[config.mk]
export PLATFORM = asap7
export DESIGN_NAME = mmc_spi_byte_layer
export DESIGN_NICKNAME = d
export VERILOG_FILES = /design/src/rtl/mmc_spi_byte_layer.sv
export SDC_FILE = /design/constraint.sdc
export NUM_CORES = 1
export LEC_CHECK = 0
export BUFFER_PORTS_ARGS = -buffer_cell BUFx2_ASAP7_75t_R
export CAP_MARGIN = 20
export CORE_ASPECT_RATIO = 2
export CORE_MARGIN = 0.5
export CORE_UTILIZATION = 39
export CORNER = TC
export CTS_CLUSTER_DIAMETER = 50
export DETAILED_ROUTE_END_ITERATION = 7
export SETUP_SLACK_MARGIN = 20.0
export SYNTH_ARGS = -nofsm -noshare
export SYNTH_HDL_FRONTEND = slang
export SYNTH_SLANG_ARGS = --single-unit
export TNS_END_PERCENT = 1
[constraint.sdc]
# times in ps, capacitances in fF
create_clock -name iCLOCK -period 270 [get_ports iCLOCK]
set_input_delay 0 -clock iCLOCK [delete_from_list [all_inputs] [get_ports iCLOCK]]
set_output_delay 0 -clock iCLOCK [all_outputs]
set_load 0.5 [all_outputs]
[src/rtl/mmc_spi_byte_layer.sv]
// Byte-level SPI mode-0 master below the MMC command sequencers: one byte per request, MSB first.
// Optional completed-byte counter on oBYTE_COUNT is built only when MMC_SPI_BYTE_COUNT_EN is defined.
module mmc_spi_byte_layer #(
    parameter int P_DIV_W = 8
) (
    input  logic               iCLOCK,
    input  logic               iRESET,
    input  logic               iRESET_SYNC,
    input  logic [P_DIV_W-1:0] iDIV,
    input  logic               iREQ,
    input  logic               iCS,
    input  logic [7:0]         iDATA,
    output logic               oBUSY,
    output logic               oVALID,
    output logic [7:0]         oDATA,
    output logic               oINFO_MISO,
    output logic [31:0]        oBYTE_COUNT,
    output logic               oSPI_CLK,
    output logic               oSPI_MOSI,
    output logic               oSPI_CS,
    input  logic               iSPI_MISO
);

    typedef enum logic [1:0] {
        ST_IDLE       = 2'd0,
        ST_SHIFT_LOW  = 2'd1,
        ST_SHIFT_HIGH = 2'd2
    } state_t;

    state_t             r_state;
    state_t             w_state_nxt;
    logic [P_DIV_W-1:0] r_half_cnt;
    logic [P_DIV_W-1:0] w_half_cnt_nxt;
    logic [P_DIV_W-1:0] r_div;
    logic [P_DIV_W-1:0] w_div_nxt;
    logic [2:0]         r_bit_idx;
    logic [2:0]         w_bit_idx_nxt;
    logic [7:0]         r_tx;
    logic [7:0]         w_tx_nxt;
    logic [7:0]         r_rx;
    logic [7:0]         w_rx_nxt;
    logic               r_busy;
    logic               w_busy_nxt;
    logic               r_valid;
    logic               w_valid_nxt;
    logic [7:0]         r_data;
    logic [7:0]         w_data_nxt;
    logic               r_miso;
    logic               r_sck;
    logic               w_sck_nxt;
    logic               r_mosi;
    logic               w_mosi_nxt;
    logic               r_cs;
    logic               w_cs_nxt;
    logic               w_half_done;

    assign w_half_done = (r_half_cnt == r_div);

    // State register
    always_ff @(posedge iCLOCK or posedge iRESET) begin
        if (iRESET) begin
            r_state <= ST_IDLE;
        end else if (iRESET_SYNC) begin
            r_state <= ST_IDLE;
        end else begin
            r_state <= w_state_nxt;
        end
    end

    // Next-state and datapath decode
    always_comb begin
        w_state_nxt    = r_state;
        w_half_cnt_nxt = r_half_cnt;
        w_div_nxt      = r_div;
        w_bit_idx_nxt  = r_bit_idx;
        w_tx_nxt       = r_tx;
        w_rx_nxt       = r_rx;
        w_busy_nxt     = r_busy;
        w_valid_nxt    = 1'b0;
        w_data_nxt     = r_data;
        w_sck_nxt      = r_sck;
        w_mosi_nxt     = r_mosi;
        w_cs_nxt       = r_cs;

        case (r_state)
            ST_IDLE: begin
                w_cs_nxt   = iCS;
                w_mosi_nxt = 1'b1;
                w_sck_nxt  = 1'b0;
                w_busy_nxt = 1'b0;
                if (iREQ) begin
                    w_tx_nxt       = {iDATA[6:0], 1'b0};
                    w_div_nxt      = iDIV;
                    w_busy_nxt     = 1'b1;
                    w_mosi_nxt     = iDATA[7];
                    w_bit_idx_nxt  = 3'd7;
                    w_half_cnt_nxt = '0;
                    w_state_nxt    = ST_SHIFT_LOW;
                end else begin
                    w_half_cnt_nxt = '0;
                end
            end
            ST_SHIFT_LOW: begin
                if (w_half_done) begin
                    w_half_cnt_nxt = '0;
                    w_sck_nxt      = 1'b1;
                    w_rx_nxt       = {r_rx[6:0], iSPI_MISO};
                    w_state_nxt    = ST_SHIFT_HIGH;
                end else begin
                    w_half_cnt_nxt = r_half_cnt + P_DIV_W'(1);
                end
            end
            ST_SHIFT_HIGH: begin
                if (w_half_done) begin
                    w_half_cnt_nxt = '0;
                    w_sck_nxt      = 1'b0;
                    if (r_bit_idx == 3'd0) begin
                        w_busy_nxt  = 1'b0;
                        w_valid_nxt = 1'b1;
                        w_data_nxt  = r_rx;
                        w_mosi_nxt  = 1'b1;
                        w_state_nxt = ST_IDLE;
                    end else begin
                        // r_tx is pre-shifted so its MSB is always the next bit to send
                        w_mosi_nxt    = r_tx[7];
                        w_tx_nxt      = {r_tx[6:0], 1'b0};
                        w_bit_idx_nxt = r_bit_idx - 3'd1;
                        w_state_nxt   = ST_SHIFT_LOW;
                    end
                end else begin
                    w_half_cnt_nxt = r_half_cnt + P_DIV_W'(1);
                end
            end
            default: begin
                w_busy_nxt  = 1'b0;
                w_sck_nxt   = 1'b0;
                w_mosi_nxt  = 1'b1;
                w_state_nxt = ST_IDLE;
            end
        endcase
    end

    // Datapath and output registers
    always_ff @(posedge iCLOCK or posedge iRESET) begin
        if (iRESET) begin
            r_half_cnt <= '0;
            r_div      <= '0;
            r_bit_idx  <= 3'd0;
            r_tx       <= 8'h00;
            r_rx       <= 8'h00;
            r_busy     <= 1'b0;
            r_valid    <= 1'b0;
            r_data     <= 8'h00;
            r_miso     <= 1'b1;
            r_sck      <= 1'b0;
            r_mosi     <= 1'b1;
            r_cs       <= 1'b1;
        end else if (iRESET_SYNC) begin
            r_half_cnt <= '0;
            r_div      <= '0;
            r_bit_idx  <= 3'd0;
            r_tx       <= 8'h00;
            r_rx       <= 8'h00;
            r_busy     <= 1'b0;
            r_valid    <= 1'b0;
            r_data     <= 8'h00;
            r_miso     <= 1'b1;
            r_sck      <= 1'b0;
            r_mosi     <= 1'b1;
            r_cs       <= 1'b1;
        end else begin
            r_half_cnt <= w_half_cnt_nxt;
            r_div      <= w_div_nxt;
            r_bit_idx  <= w_bit_idx_nxt;
            r_tx       <= w_tx_nxt;
            r_rx       <= w_rx_nxt;
            r_busy     <= w_busy_nxt;
            r_valid    <= w_valid_nxt;
            r_data     <= w_data_nxt;
            r_miso     <= iSPI_MISO;
            r_sck      <= w_sck_nxt;
            r_mosi     <= w_mosi_nxt;
            r_cs       <= w_cs_nxt;
        end
    end

`ifdef MMC_SPI_BYTE_COUNT_EN
    logic [31:0] r_byte_count;

    // Completed-byte counter, stepping together with the oVALID pulse
    always_ff @(posedge iCLOCK or posedge iRESET) begin
        if (iRESET) begin
            r_byte_count <= 32'd0;
        end else if (iRESET_SYNC) begin
            r_byte_count <= 32'd0;
        end else if (w_valid_nxt) begin
            r_byte_count <= r_byte_count + 32'd1;
        end else begin
            r_byte_count <= r_byte_count;
        end
    end

    assign oBYTE_COUNT = r_byte_count;
`else
    assign oBYTE_COUNT = 32'd0;
`endif

    assign oBUSY      = r_busy;
    assign oVALID     = r_valid;
    assign oDATA      = r_data;
    assign oINFO_MISO = r_miso;
    assign oSPI_CLK   = r_sck;
    assign oSPI_MOSI  = r_mosi;
    assign oSPI_CS    = r_cs;

endmodule

==> results of run 1 <==
==> cells in the final DEF (no fill, tap or decap), drive strengths merged, types with 8 or more instances in the layout <==
| cell type | netlist | routed |
|---|---|---|
| TIEHI | 1 | 50 |
| XNOR2 | 9 | 9 |
| OR2 | 10 | 10 |
| BUF | 44 | 123 |
| DFFASRHQN | 50 | 50 |
| OAI22 | 14 | 14 |
| AO22 | 8 | 8 |
| NAND2 | 17 | 17 |
| AND2 | 10 | 10 |
| OA21 | 11 | 11 |
| AND4 | 10 | 10 |
| INV | 36 | 36 |
| TIELO | 1 | 32 |
| AOI211 | 8 | 8 |
| NOR2 | 8 | 8 |
==> state kept, by name (all words and copies together), names as in the netlist, 2 cells and up <==
| register | count |
|---|---|
| r_bit_idx | 3 |
| oDATA | 8 |
| r_tx | 7 |
| r_div | 8 |
| r_half_cnt | 8 |
| r_state | 2 |
| r_rx | 8 |
==> layer usage <==
metal,vias up,track usage [%],share of wire [%]
M6,0,0,0
M3,148,17.91,55
M5,0,2.809,3.2
M7,-,0,0
M4,40,1.574,6.3
M1,1144,-,-
M2,1616,15.88,35
==> power groups by stage <==
| stage | clock (mW) | sequential (mW) | combinational (mW) |
|---|---|---|---|
| 2_1_floorplan | 0 | 0.180 | 0.127 |
| 3_3_place_gp | 0 | 0.182 | 0.155 |
| 3_5_place_dp | 0 | 0.182 | 0.155 |
| 4_1_cts | 0.136 | 0.177 | 0.169 |
| 5_1_grt | 0.141 | 0.178 | 0.179 |
| 6_report | 0.133 | 0.177 | 0.171 |
==> worst reg2reg max path: cells and delay by family (launching register included) <==
family                 cells  stage delay, ps
buffers and inverters      1              26
flip-flops                 1              69
AND/OR/NAND/NOR            3             104
AO/OA/AOI/OAI              1              17
XOR/XNOR                   1              35
==> kinds of logic (layout without fill, tap and decap cells) <==
group | count (synthesis) | after routing | share of synthesized area, %
buf+inv | 80 | 159 | 11.95
simple gates | 73 | 73 | 16.93
xor+xnor | 11 | 11 | 4.447
flops | 50 | 50 | 46.25
compound gates | 65 | 65 | 20.21
other cells | 2 | 82 | 0.2134
==> how the worst max path moves through the flow <==
stage                         startpoint                   endpoint
2_1_floorplan  r_half_cnt[0]$_DFFE_PP0P_  r_half_cnt[7]$_DFFE_PP0P_
3_5_place_dp   r_half_cnt[2]$_DFFE_PP0P_       oDATA[1]$_DFFE_PP0P_
5_1_grt        r_half_cnt[4]$_DFFE_PP0P_       oDATA[3]$_DFFE_PP0P_
4_1_cts        r_half_cnt[4]$_DFFE_PP0P_       oDATA[1]$_DFFE_PP0P_
6_report       r_half_cnt[7]$_DFFE_PP0P_       oDATA[0]$_DFFE_PP0P_
3_3_place_gp   r_half_cnt[2]$_DFFE_PP0P_       oDATA[0]$_DFFE_PP0P_
==> per-stage QoR <==
stage	power, mW	instances	utilization (%)
final	0.4808	546	52.93
after global routing	0.4984	546	52.93
after CTS	0.4818	546	52.70
after detailed placement	0.3374	486	48.05
after global placement	0.3366	486	48.05
after floorplan	0.3069	361	-
==> area by class of cell <==
cell class,count,share of cell area (%)
sequential,50,34.84
tie,82,6.593
tap,106,5.682
clock buffer,8,1.769
inverter,36,2.921
timing repair buffer,115,16.54
multi-input combinational,149,31.65
==> repair_timing <==
action                                 4_1_cts  5_1_grt
pin swaps                                    1       10
gates resized for setup                      0        3
endpoints found under the hold margin       51        0
setup buffers                                2        0
setup endpoints to repair                   31       34
hold buffers                                50        0
==> flow_summary_export.csv, run 1 <==
group,metric,value,unit
setup_path,path_depth,6,
place,routabilityCongestion,0.5385,
sta,timing.final.ws_setup,0.1302,ps
sta,period_share,99.95,%
logic_synthesis,synthDistinctLibCells,34,
layout,fin_area,54.40,um2
logic_synthesis,ys_top_cells_by_area,"DFFASRHQNx1, BUFx2, OAI22x1",
floorplan,rows,53,
run,max_cap_violations,0,
clock_network,clock_path_buffers,2,
layout,layout.nets,461,
detailed_routing,wl_per_cell,1.423,um
setup_path,path_delay_family,"simple AND/OR/NAND/NOR gates",
logic_synthesis,syn_avg_cell_area,0.1459,um2
place,dpl-instance-area,49.38,um2
grt,grtUsageTotal,7.917,%
outcome,status,"finished clean",
clock_network,cts-root-buf,"BUFx4",
setup_path,r2r-start,"r_half_cnt[7]$_DFFE_PP0P_",
clock_network,h-tree-depth,2,
sta,period_needed,269.9,ps
setup_path,start_kind,"register",
floorplan,pin_count,68,
power,clock_power_share,27.7,%
setup_path,arrival,309,ps
min_path,hold_path_class,"input pin to asynchronous set/reset pin",
logic_synthesis,ys_seq_elements,50,
place,dp_hpwl,588.5,um
layout,drive_above_1_share,39.77,%
detailed_routing,postRouteAntennaNets,0,
setup_path,path_buf_inv,1,
floorplan,initial_core_util,39.88,%
setup_path,cp.required,309,ps
power,leakagePower,37.38,nW
floorplan,core,102.8,um2
floorplan,die_height,15.50,um
power,seqPwrFrac,36.9,%
clock_network,clk_latency,59,ps
grt,grt-ovfl-total,0,
power,power-per-cell-area,8839,nW/um2
sta,whs,0.5199,ps
power,p_comb_share,35.5,%
clock_network,clkTransAtPathRegs,28,ps
detailed_routing,viasPerCell,5.399,
clock_network,cts_made_buffers,5,
logic_synthesis,synth_top_cell_area_share,46.25,%
setup_path,worstSetupPathType,"register to register",
setup_path,cp_slowest_cell,"DFFASRHQNx1",
layout,multi_input_area,17.22,um2
sta,hold_violations,0,
logic_synthesis,ys_async_sr_fraction,100.0,%
detailed_routing,drt_wl_total,777,um
setup_path,r2r_slack,0.1,ps
layout,num_antenna_cells,0,
place,place_ws,0.3097,ps
layout,nFillCells,583,
power,p_sw,173.8,uW
logic_synthesis,ys.warnings.count,1,
place,io_buffers,35,
setup_path,crit_fanout,9,
logic_synthesis,yosysSeqAreaShare,46.25,%
floorplan,fp.dieW,8.248,um
layout,seqCellArea,18.95,um2
setup_path,crit_chain,"XNOR2x2 > AND4x2 > NAND2x2 > OR5x1 > BUFx6f > AOI211x1",
sta,final_max_slew_viol_count,0,
setup_path,cp-end-kind,"register",
layout,syn_to_final_growth,32.73,%
sta,setup_tns,0,ps
logic_synthesis,post-synth-top-area-cell,"DFFASRHQNx1",
logic_synthesis,syn_area,40.98,um2
grt,grt_pass1_wl,1.292,mm
grt,grt_max_degree,32,
grt,grt_pass1_vias,2832,
logic_synthesis,yosysMostFrequentCell,"DFFASRHQNx1",
logic_synthesis,synth_commonest_cells,"DFFASRHQNx1, BUFx2, INVx1",
clock_network,cts_tree,"done",
sta,max_freq,3.705,GHz
power,switching_share,36.15,%
detailed_routing,wl_m3,431,um
detailed_routing,drt_iter0_markers,35,
floorplan,dieArea,127.8,um2
setup_path,r2r_cells,6,
power,ir_worst_vdd,0.003034,V
sta,worstMarginPinSlew,151.0,ps
clock_network,cts.sinks,50,
sta,rsz0062_at_grt,"yes",
sta,fin_skew,4.223,ps
power,p_int,306.9,uW
logic_synthesis,syn_inst,281,
sta,slew_headroom,52.81,%
sta,setup_viol,0,
detailed_routing,route.layer.m2.wl,270,um
logic_synthesis,synth_flop_cell,"DFFASRHQNx1",
setup_path,critical_path.max_stage_delay,69,ps
detailed_routing,wl_m4,49,um
detailed_routing,drc,0,
detailed_routing,firstDrtPassIters,4,
detailed_routing,num_vias,2948,
setup_path,r2r_end,"oDATA[0]$_DFFE_PP0P_",
Note: power is estimated with default switching activity, not from simulation.
==> inputs of run 2 (changes only) <==
--- a/config.mk
+++ b/config.mk
@@ -13,6 +13,7 @@
 export CORNER = TC
 export CTS_CLUSTER_DIAMETER = 50
 export DETAILED_ROUTE_END_ITERATION = 7
+export PLACE_DENSITY = 0.63
 export SETUP_SLACK_MARGIN = 20.0
 export SYNTH_ARGS = -nofsm -noshare
 export SYNTH_HDL_FRONTEND = slang
==> run 2 against run 1 <==
The run now ends with negative setup slack unresolved. First-iteration DRC count grew 43%. Wire length grew 3.6%. Critical path type unchanged. Combinational power is essentially flat. Critical endpoint is now oDATA[2]$_DFFE_PP0P_.
==> flow_summary_export.csv, run 2 (synthesis results as in run 1) <==
group,metric,value,unit
outcome,status,"complete, but fails checks",
outcome,failed_checks,"negative setup slack",
clock_network,cts_made_buffers,5,
floorplan,pin_count,68,
sta,rsz0062_at_grt,"yes",
clock_network,cts_tree,"done",
sta,slew_headroom,76.68,%
setup_path,crit_fanout,9,
layout,syn_to_final_growth,32.02,%
power,leakagePower,37.25,nW
sta,setup_tns,-0.8917,ps
detailed_routing,route.layer.m2.wl,252,um
layout,drive_above_1_share,39.64,%
grt,grt_pass1_vias,3011,
floorplan,fp.dieW,8.248,um
detailed_routing,num_vias,2974,
grt,grt_pass1_wl,1.357,mm
sta,setup_viol,2,
place,dp_hpwl,602.6,um
min_path,hold_path_class,"input pin to register",
detailed_routing,drc,0,
floorplan,initial_core_util,39.88,%
setup_path,cp-end-kind,"register",
layout,final_common_cell,"BUFx2",
layout,num_antenna_cells,0,
floorplan,dieArea,127.8,um2
sta,period_needed,270.6,ps
sta,max_freq,3.696,GHz
layout,final_util,52.65,%
layout,nFillCells,608,
floorplan,rows,53,
sta,worstMarginPinSlew,74.62,ps
setup_path,cp.required,308,ps
clock_network,clock_path_buffers,2,
detailed_routing,wl_per_cell,1.477,um
floorplan,core,102.8,um2
run,max_cap_violations,0,
setup_path,start_kind,"register",
clock_network,h-tree-depth,2,
setup_path,worstSetupPathType,"register to register",
sta,period_share,100.2,%
place,place_ws,-0.6108,ps
place,routabilityCongestion,0.5375,
sta,whs,4.109,ps
layout,final_cells,545,
sta,final_max_slew_viol_count,0,
detailed_routing,postRouteAntennaNets,0,
power,ir_worst_vdd,0.003582,V
grt,grtUsageTotal,8.335,%
setup_path,arrival,309,ps
place,dpl-instance-area,49.00,um2
power,finalPower,477.6,uW
detailed_routing,wl_m3,477,um
detailed_routing,drt_iter0_markers,50,
power,power-per-cell-area,8828,nW/um2
layout,fin_area,54.11,um2
clock_network,cts.sinks,50,
detailed_routing,wl_m4,49,um
place,io_buffers,35,
detailed_routing,top_layer_used,"M5",
layout,layout.nets,460,
detailed_routing,drt_wl_total,805,um
sta,hold_violations,0,
grt,grt-ovfl-total,0,
sta,timing.final.ws_setup,-0.5860,ps
clock_network,cts-root-buf,"BUFx4",
detailed_routing,viasPerCell,5.457,
clock_network,clk_latency,58,ps
clock_network,clkTransAtPathRegs,27,ps
floorplan,die_height,15.50,um
grt,grt_max_degree,24,
detailed_routing,firstDrtPassIters,4,
place,dp_cells,481,
sta,fin_skew,3.909,ps
layout,final_cell_mix,"BUFx2, DFFASRHQNx1, TIEHIx1, INVx1, TIELOx1",
-- run 2: cell count changes in the layout (fill, tap and decap cells not counted), sizes merged --
cell,delta
BUF,-1
-- run 2: layout make-up --
class,count,area [um2],area share [%]
inverter,36,1.604,2.964
sequential,50,18.95,35.03
tap,106,3.091,5.713
timing repair buffer,114,8.865,16.38
tie,82,3.587,6.629
multi-input combinational,149,17.04,31.50
clock buffer,8,0.9623,1.778
-- run 2: report_power, final --
part / internal (mW) / total, mW / leakage (nW) / switching, mW
clock: 0.0651 / 0.132 / 1.21 / 0.0673
combinational: 0.0770 / 0.168 / 28.5 / 0.0911
sequential: 0.162 / 0.177 / 7.55 / 0.0145
total: 0.305 / 0.478 / 37.3 / 0.173
-- run 2: path summary, 6_finish.rpt --
check                                          start               endpoint  slack [ps]  cells past startpoint
hold / removal                           iRESET_SYNC   oSPI_CLK$_DFFE_PP0P_           4                      4
min in group asynchronous                     iRESET   oDATA[1]$_DFFE_PP0P_          10                      6
hold reg to reg                  r_tx[6]$_DFFE_PP0P_    r_tx[6]$_DFFE_PP0P_          55                      1
max in group asynchronous                     iRESET  oSPI_MOSI$_DFFE_PP1P_         197                      6
setup / recovery           r_half_cnt[4]$_DFFE_PP0P_   oDATA[2]$_DFFE_PP0P_        -0.6                      6
setup reg to reg           r_half_cnt[4]$_DFFE_PP0P_   oDATA[2]$_DFFE_PP0P_        -0.6                      6
-- run 2: timing repair --
action / 4_1_cts / 5_1_grt
hold buffers: 53 / 0
setup endpoints to repair: 29 / 34
resized for setup: 0 / 1
pin swaps: 4 / 11
hold endpoints to repair: 72 / 0
setup buffers: 3 / 0
-- run 2: layer usage --
layer / track usage [%] / vias up
M1: - / 1141
M2: 15.69 / 1635
M3: 19.98 / 159
M4: 1.443 / 39
M5: 2.712 / 0
M6: 0 / 0
M7: 0 / -
-- run 2: worst max-delay path, stage by stage, from the launching register on --
cell         delay, ps
DFFASRHQNx1         68
XNOR2x2             34
AND4x2              42
NAND2x2             18
OR5x1               44
BUFx6f              25
AOI211x1            16
==> inputs of run 3 (changes only) <==
--- a/config.mk
+++ b/config.mk
@@ -7,13 +7,16 @@
 export LEC_CHECK = 0
 export BUFFER_PORTS_ARGS = -buffer_cell BUFx2_ASAP7_75t_R
 export CAP_MARGIN = 20
+export CELL_PAD_IN_SITES_DETAIL_PLACEMENT = 2
+export CELL_PAD_IN_SITES_GLOBAL_PLACEMENT = 2
 export CORE_ASPECT_RATIO = 2
 export CORE_MARGIN = 0.5
-export CORE_UTILIZATION = 39
+export CORE_UTILIZATION = 33
 export CORNER = TC
 export CTS_CLUSTER_DIAMETER = 50
 export DETAILED_ROUTE_END_ITERATION = 7
-export PLACE_DENSITY = 0.63
+export GPL_ROUTABILITY_DRIVEN = 0
+export PLACE_DENSITY = 0.82
 export SETUP_SLACK_MARGIN = 20.0
 export SYNTH_ARGS = -nofsm -noshare
 export SYNTH_HDL_FRONTEND = slang
==> run 3 against run 2 <==
The run still ends with negative setup slack unresolved. Critical path depth unchanged. Cell count rose by 1.8%. Utilization is 8.1 points lower. Worst hold slack better by 1.6 ps. Sequential power about the same. Die area is 16% higher. Combinational power increased by 4%. Critical path type unchanged.
==> flow_summary_export.csv, run 3 (synthesis results as in run 1) <==
group,metric,value,unit
setup_path,critPathLaunch,"r_half_cnt[4]$_DFFE_PP0P_",
sta,setup_viol,9,
min_path,hold_path_class,"input pin to register",
sta,rsz0062_at_grt,"yes",
detailed_routing,drt_wl_total,917,um
clock_network,cts_made_buffers,5,
setup_path,critical_path.max_stage_delay,74,ps
layout,num_antenna_cells,0,
clock_network,h-tree-depth,2,
grt,grt_pass1_vias,3191,
power,p_comb_share,36.4,%
floorplan,initial_core_util,33.42,%
grt,grt_pass1_wl,1.490,mm
setup_path,path_buf_inv,1,
detailed_routing,postRouteAntennaNets,0,
min_path,worstHoldStart,"iDIV[4]",
detailed_routing,wl_m3,505,um
clock_network,cts_tree,"done",
detailed_routing,route.layer.m2.wl,329,um
clock_network,cts.sinks,50,
setup_path,worstSetupPathType,"register to register",
detailed_routing,drc,0,
detailed_routing,wl_m4,45,um
detailed_routing,num_vias,3031,
detailed_routing,viasPerCell,5.461,
sta,hold_violations,0,
grt,grt-ovfl-total,0,
detailed_routing,wl_per_cell,1.652,um
place,dp_hpwl,679,um
sta,fin_skew,4.437,ps
layout,seqCellArea,18.95,um2
clock_network,clock_path_buffers,2,
setup_path,cp-end-kind,"register",
setup_path,crit_chain,"XNOR2x2 > AND4x2 > AND2x2 > BUFx6f > AND4x1 > AOI211x1",
power,power-per-cell-area,8806,nW/um2
layout,fin_area,54.68,um2
run,max_cap_violations,0,
setup_path,cp.required,322,ps
place,place_ws,-0.9316,ps
grt,grt_max_degree,28,
clock_network,clk_latency,60,ps
layout,final_cell_mix,"BUFx2, DFFASRHQNx1, TIEHIx1, INVx1, TIELOx1",
floorplan,fp.dieW,8.880,um
clock_network,clkTransAtPathRegs,30,ps
detailed_routing,drt_iter0_markers,17,
floorplan,pin_count,68,
outcome,status,"complete, but fails checks",
power,clock_power_share,26.6,%
clock_network,cts-root-buf,"BUFx4",
sta,final_max_slew_viol_count,0,
power,p_sw,184.8,uW
layout,final_common_cell,"BUFx2",
setup_path,crit_fanout,8,
floorplan,core,122.6,um2
sta,period_share,101.4,%
outcome,failed_checks,"negative setup slack",
place,dpl-instance-area,49.44,um2
sta,whs,5.707,ps
layout,nFillCells,836,
sta,period_needed,273.7,ps
power,ir_worst_vdd,0.002525,V
setup_path,cp_slowest_cell,"DFFASRHQNx1",
floorplan,rows,58,
sta,slew_headroom,73.18,%
layout,syn_to_final_growth,33.41,%
sta,timing.final.ws_setup,-3.745,ps
floorplan,die_height,16.76,um
sta,worstMarginPinSlew,85.83,ps
detailed_routing,top_layer_used,"M5",
power,seqPwrFrac,37.0,%
setup_path,r2r-start,"r_half_cnt[4]$_DFFE_PP0P_",
setup_path,arrival,326,ps
layout,drive_above_1_share,40.09,%
place,io_buffers,35,
layout,layout.nets,460,
sta,max_freq,3.653,GHz
detailed_routing,firstDrtPassIters,2,
setup_path,start_kind,"register",
floorplan,dieArea,148.8,um2
setup_path,path_delay_family,"simple AND/OR/NAND/NOR gates",
grt,grtUsageTotal,7.857,%
power,p_int,296.6,uW
power,switching_share,38.39,%
layout,multi_input_area,17.28,um2
power,leakagePower,37.22,nW
setup_path,r2r_slack,-4,ps
run 3: cell types whose count changed in the layout (fill, tap and decap cells not counted):
cell | before | now
NAND2x2 | 2 | 3
BUFx6f | 3 | 5
INVx4 | 0 | 1
AND3x4 | 0 | 1
AND2x4 | 1 | 2
INVx5 | 0 | 1
AND3x1 | 7 | 6
BUFx3 | 23 | 20
AND2x2 | 9 | 8
BUFx8 | 1 | 0
NAND2x1 | 15 | 14
run 3: final cells by class:
type / count / share of cell area [%]
clock buffers: 6 / 1.307
multi-input cells: 149 / 31.60
flip-flops and latches: 50 / 34.67
well taps: 116 / 6.187
clock inverters: 2 / 0.3467
repair buffers: 114 / 16.40
inverters: 36 / 2.933
tie cells: 82 / 6.560
run 3: metrics by stage:
stage | std cells | utilization (%) | setup TNS [ps] | power [mW]
detailed placement | 492 | 40.32 | -0.9316 | 0.3405
finish | 555 | 44.59 | -21.09 | 0.4815
global route | 555 | 44.59 | -91.22 | 0.5008
global placement | 492 | 40.32 | 0 | 0.3364
CTS | 554 | 44.51 | -4.085 | 0.4822
floorplan | 361 | - | -18.58 | 0.3069
run 3: path summary, 6_finish.rpt:
kind,endpoint,cells past startpoint
setup / recovery,oDATA[0]$_DFFE_PP0P_,6
hold / removal,r_div[4]$_DFFE_PP0P_,5
setup reg to reg,oDATA[0]$_DFFE_PP0P_,6
hold reg to reg,r_tx[4]$_DFFE_PP0P_,1
max in group asynchronous,r_state[1]$_DFFE_PP0P_,7
min in group asynchronous,oINFO_MISO$_DFF_PP1_,6
run 3: per-layer routing:
| metal | vias up | global-route usage, % |
|---|---|---|
| M7 | - | 0 |
| M6 | 0 | 0 |
| M5 | 0 | 2.766 |
| M4 | 54 | 1.628 |
| M3 | 138 | 17.17 |
| M2 | 1697 | 16.60 |
| M1 | 1142 | - |
run 3: worst reg2reg max path: stages, from the launching register on:
cell and delay (ps):
DFFASRHQNx1 74, XNOR2x2 35, AND4x2 42, AND2x2 40, BUFx6f 29, AND4x1 35, AOI211x1 13
run 3: timing repair:
item,4_1_cts,5_1_grt
hold buffers,53,1
hold endpoints to repair,44,1
pin swaps,16,6
resized for setup,5,1
setup endpoints to repair,34,42
setup buffers,1,0
run 3: power groups by stage:
| stage | logic, mW | clock network (mW) | registers, mW |
|---|---|---|---|
| final | 0.175 | 0.128 | 0.178 |
| after global routing | 0.184 | 0.137 | 0.179 |
| after CTS | 0.174 | 0.130 | 0.178 |
| after detailed placement | 0.157 | 0 | 0.183 |
| after global placement | 0.154 | 0 | 0.182 |
| after floorplan | 0.127 | 0 | 0.180 |
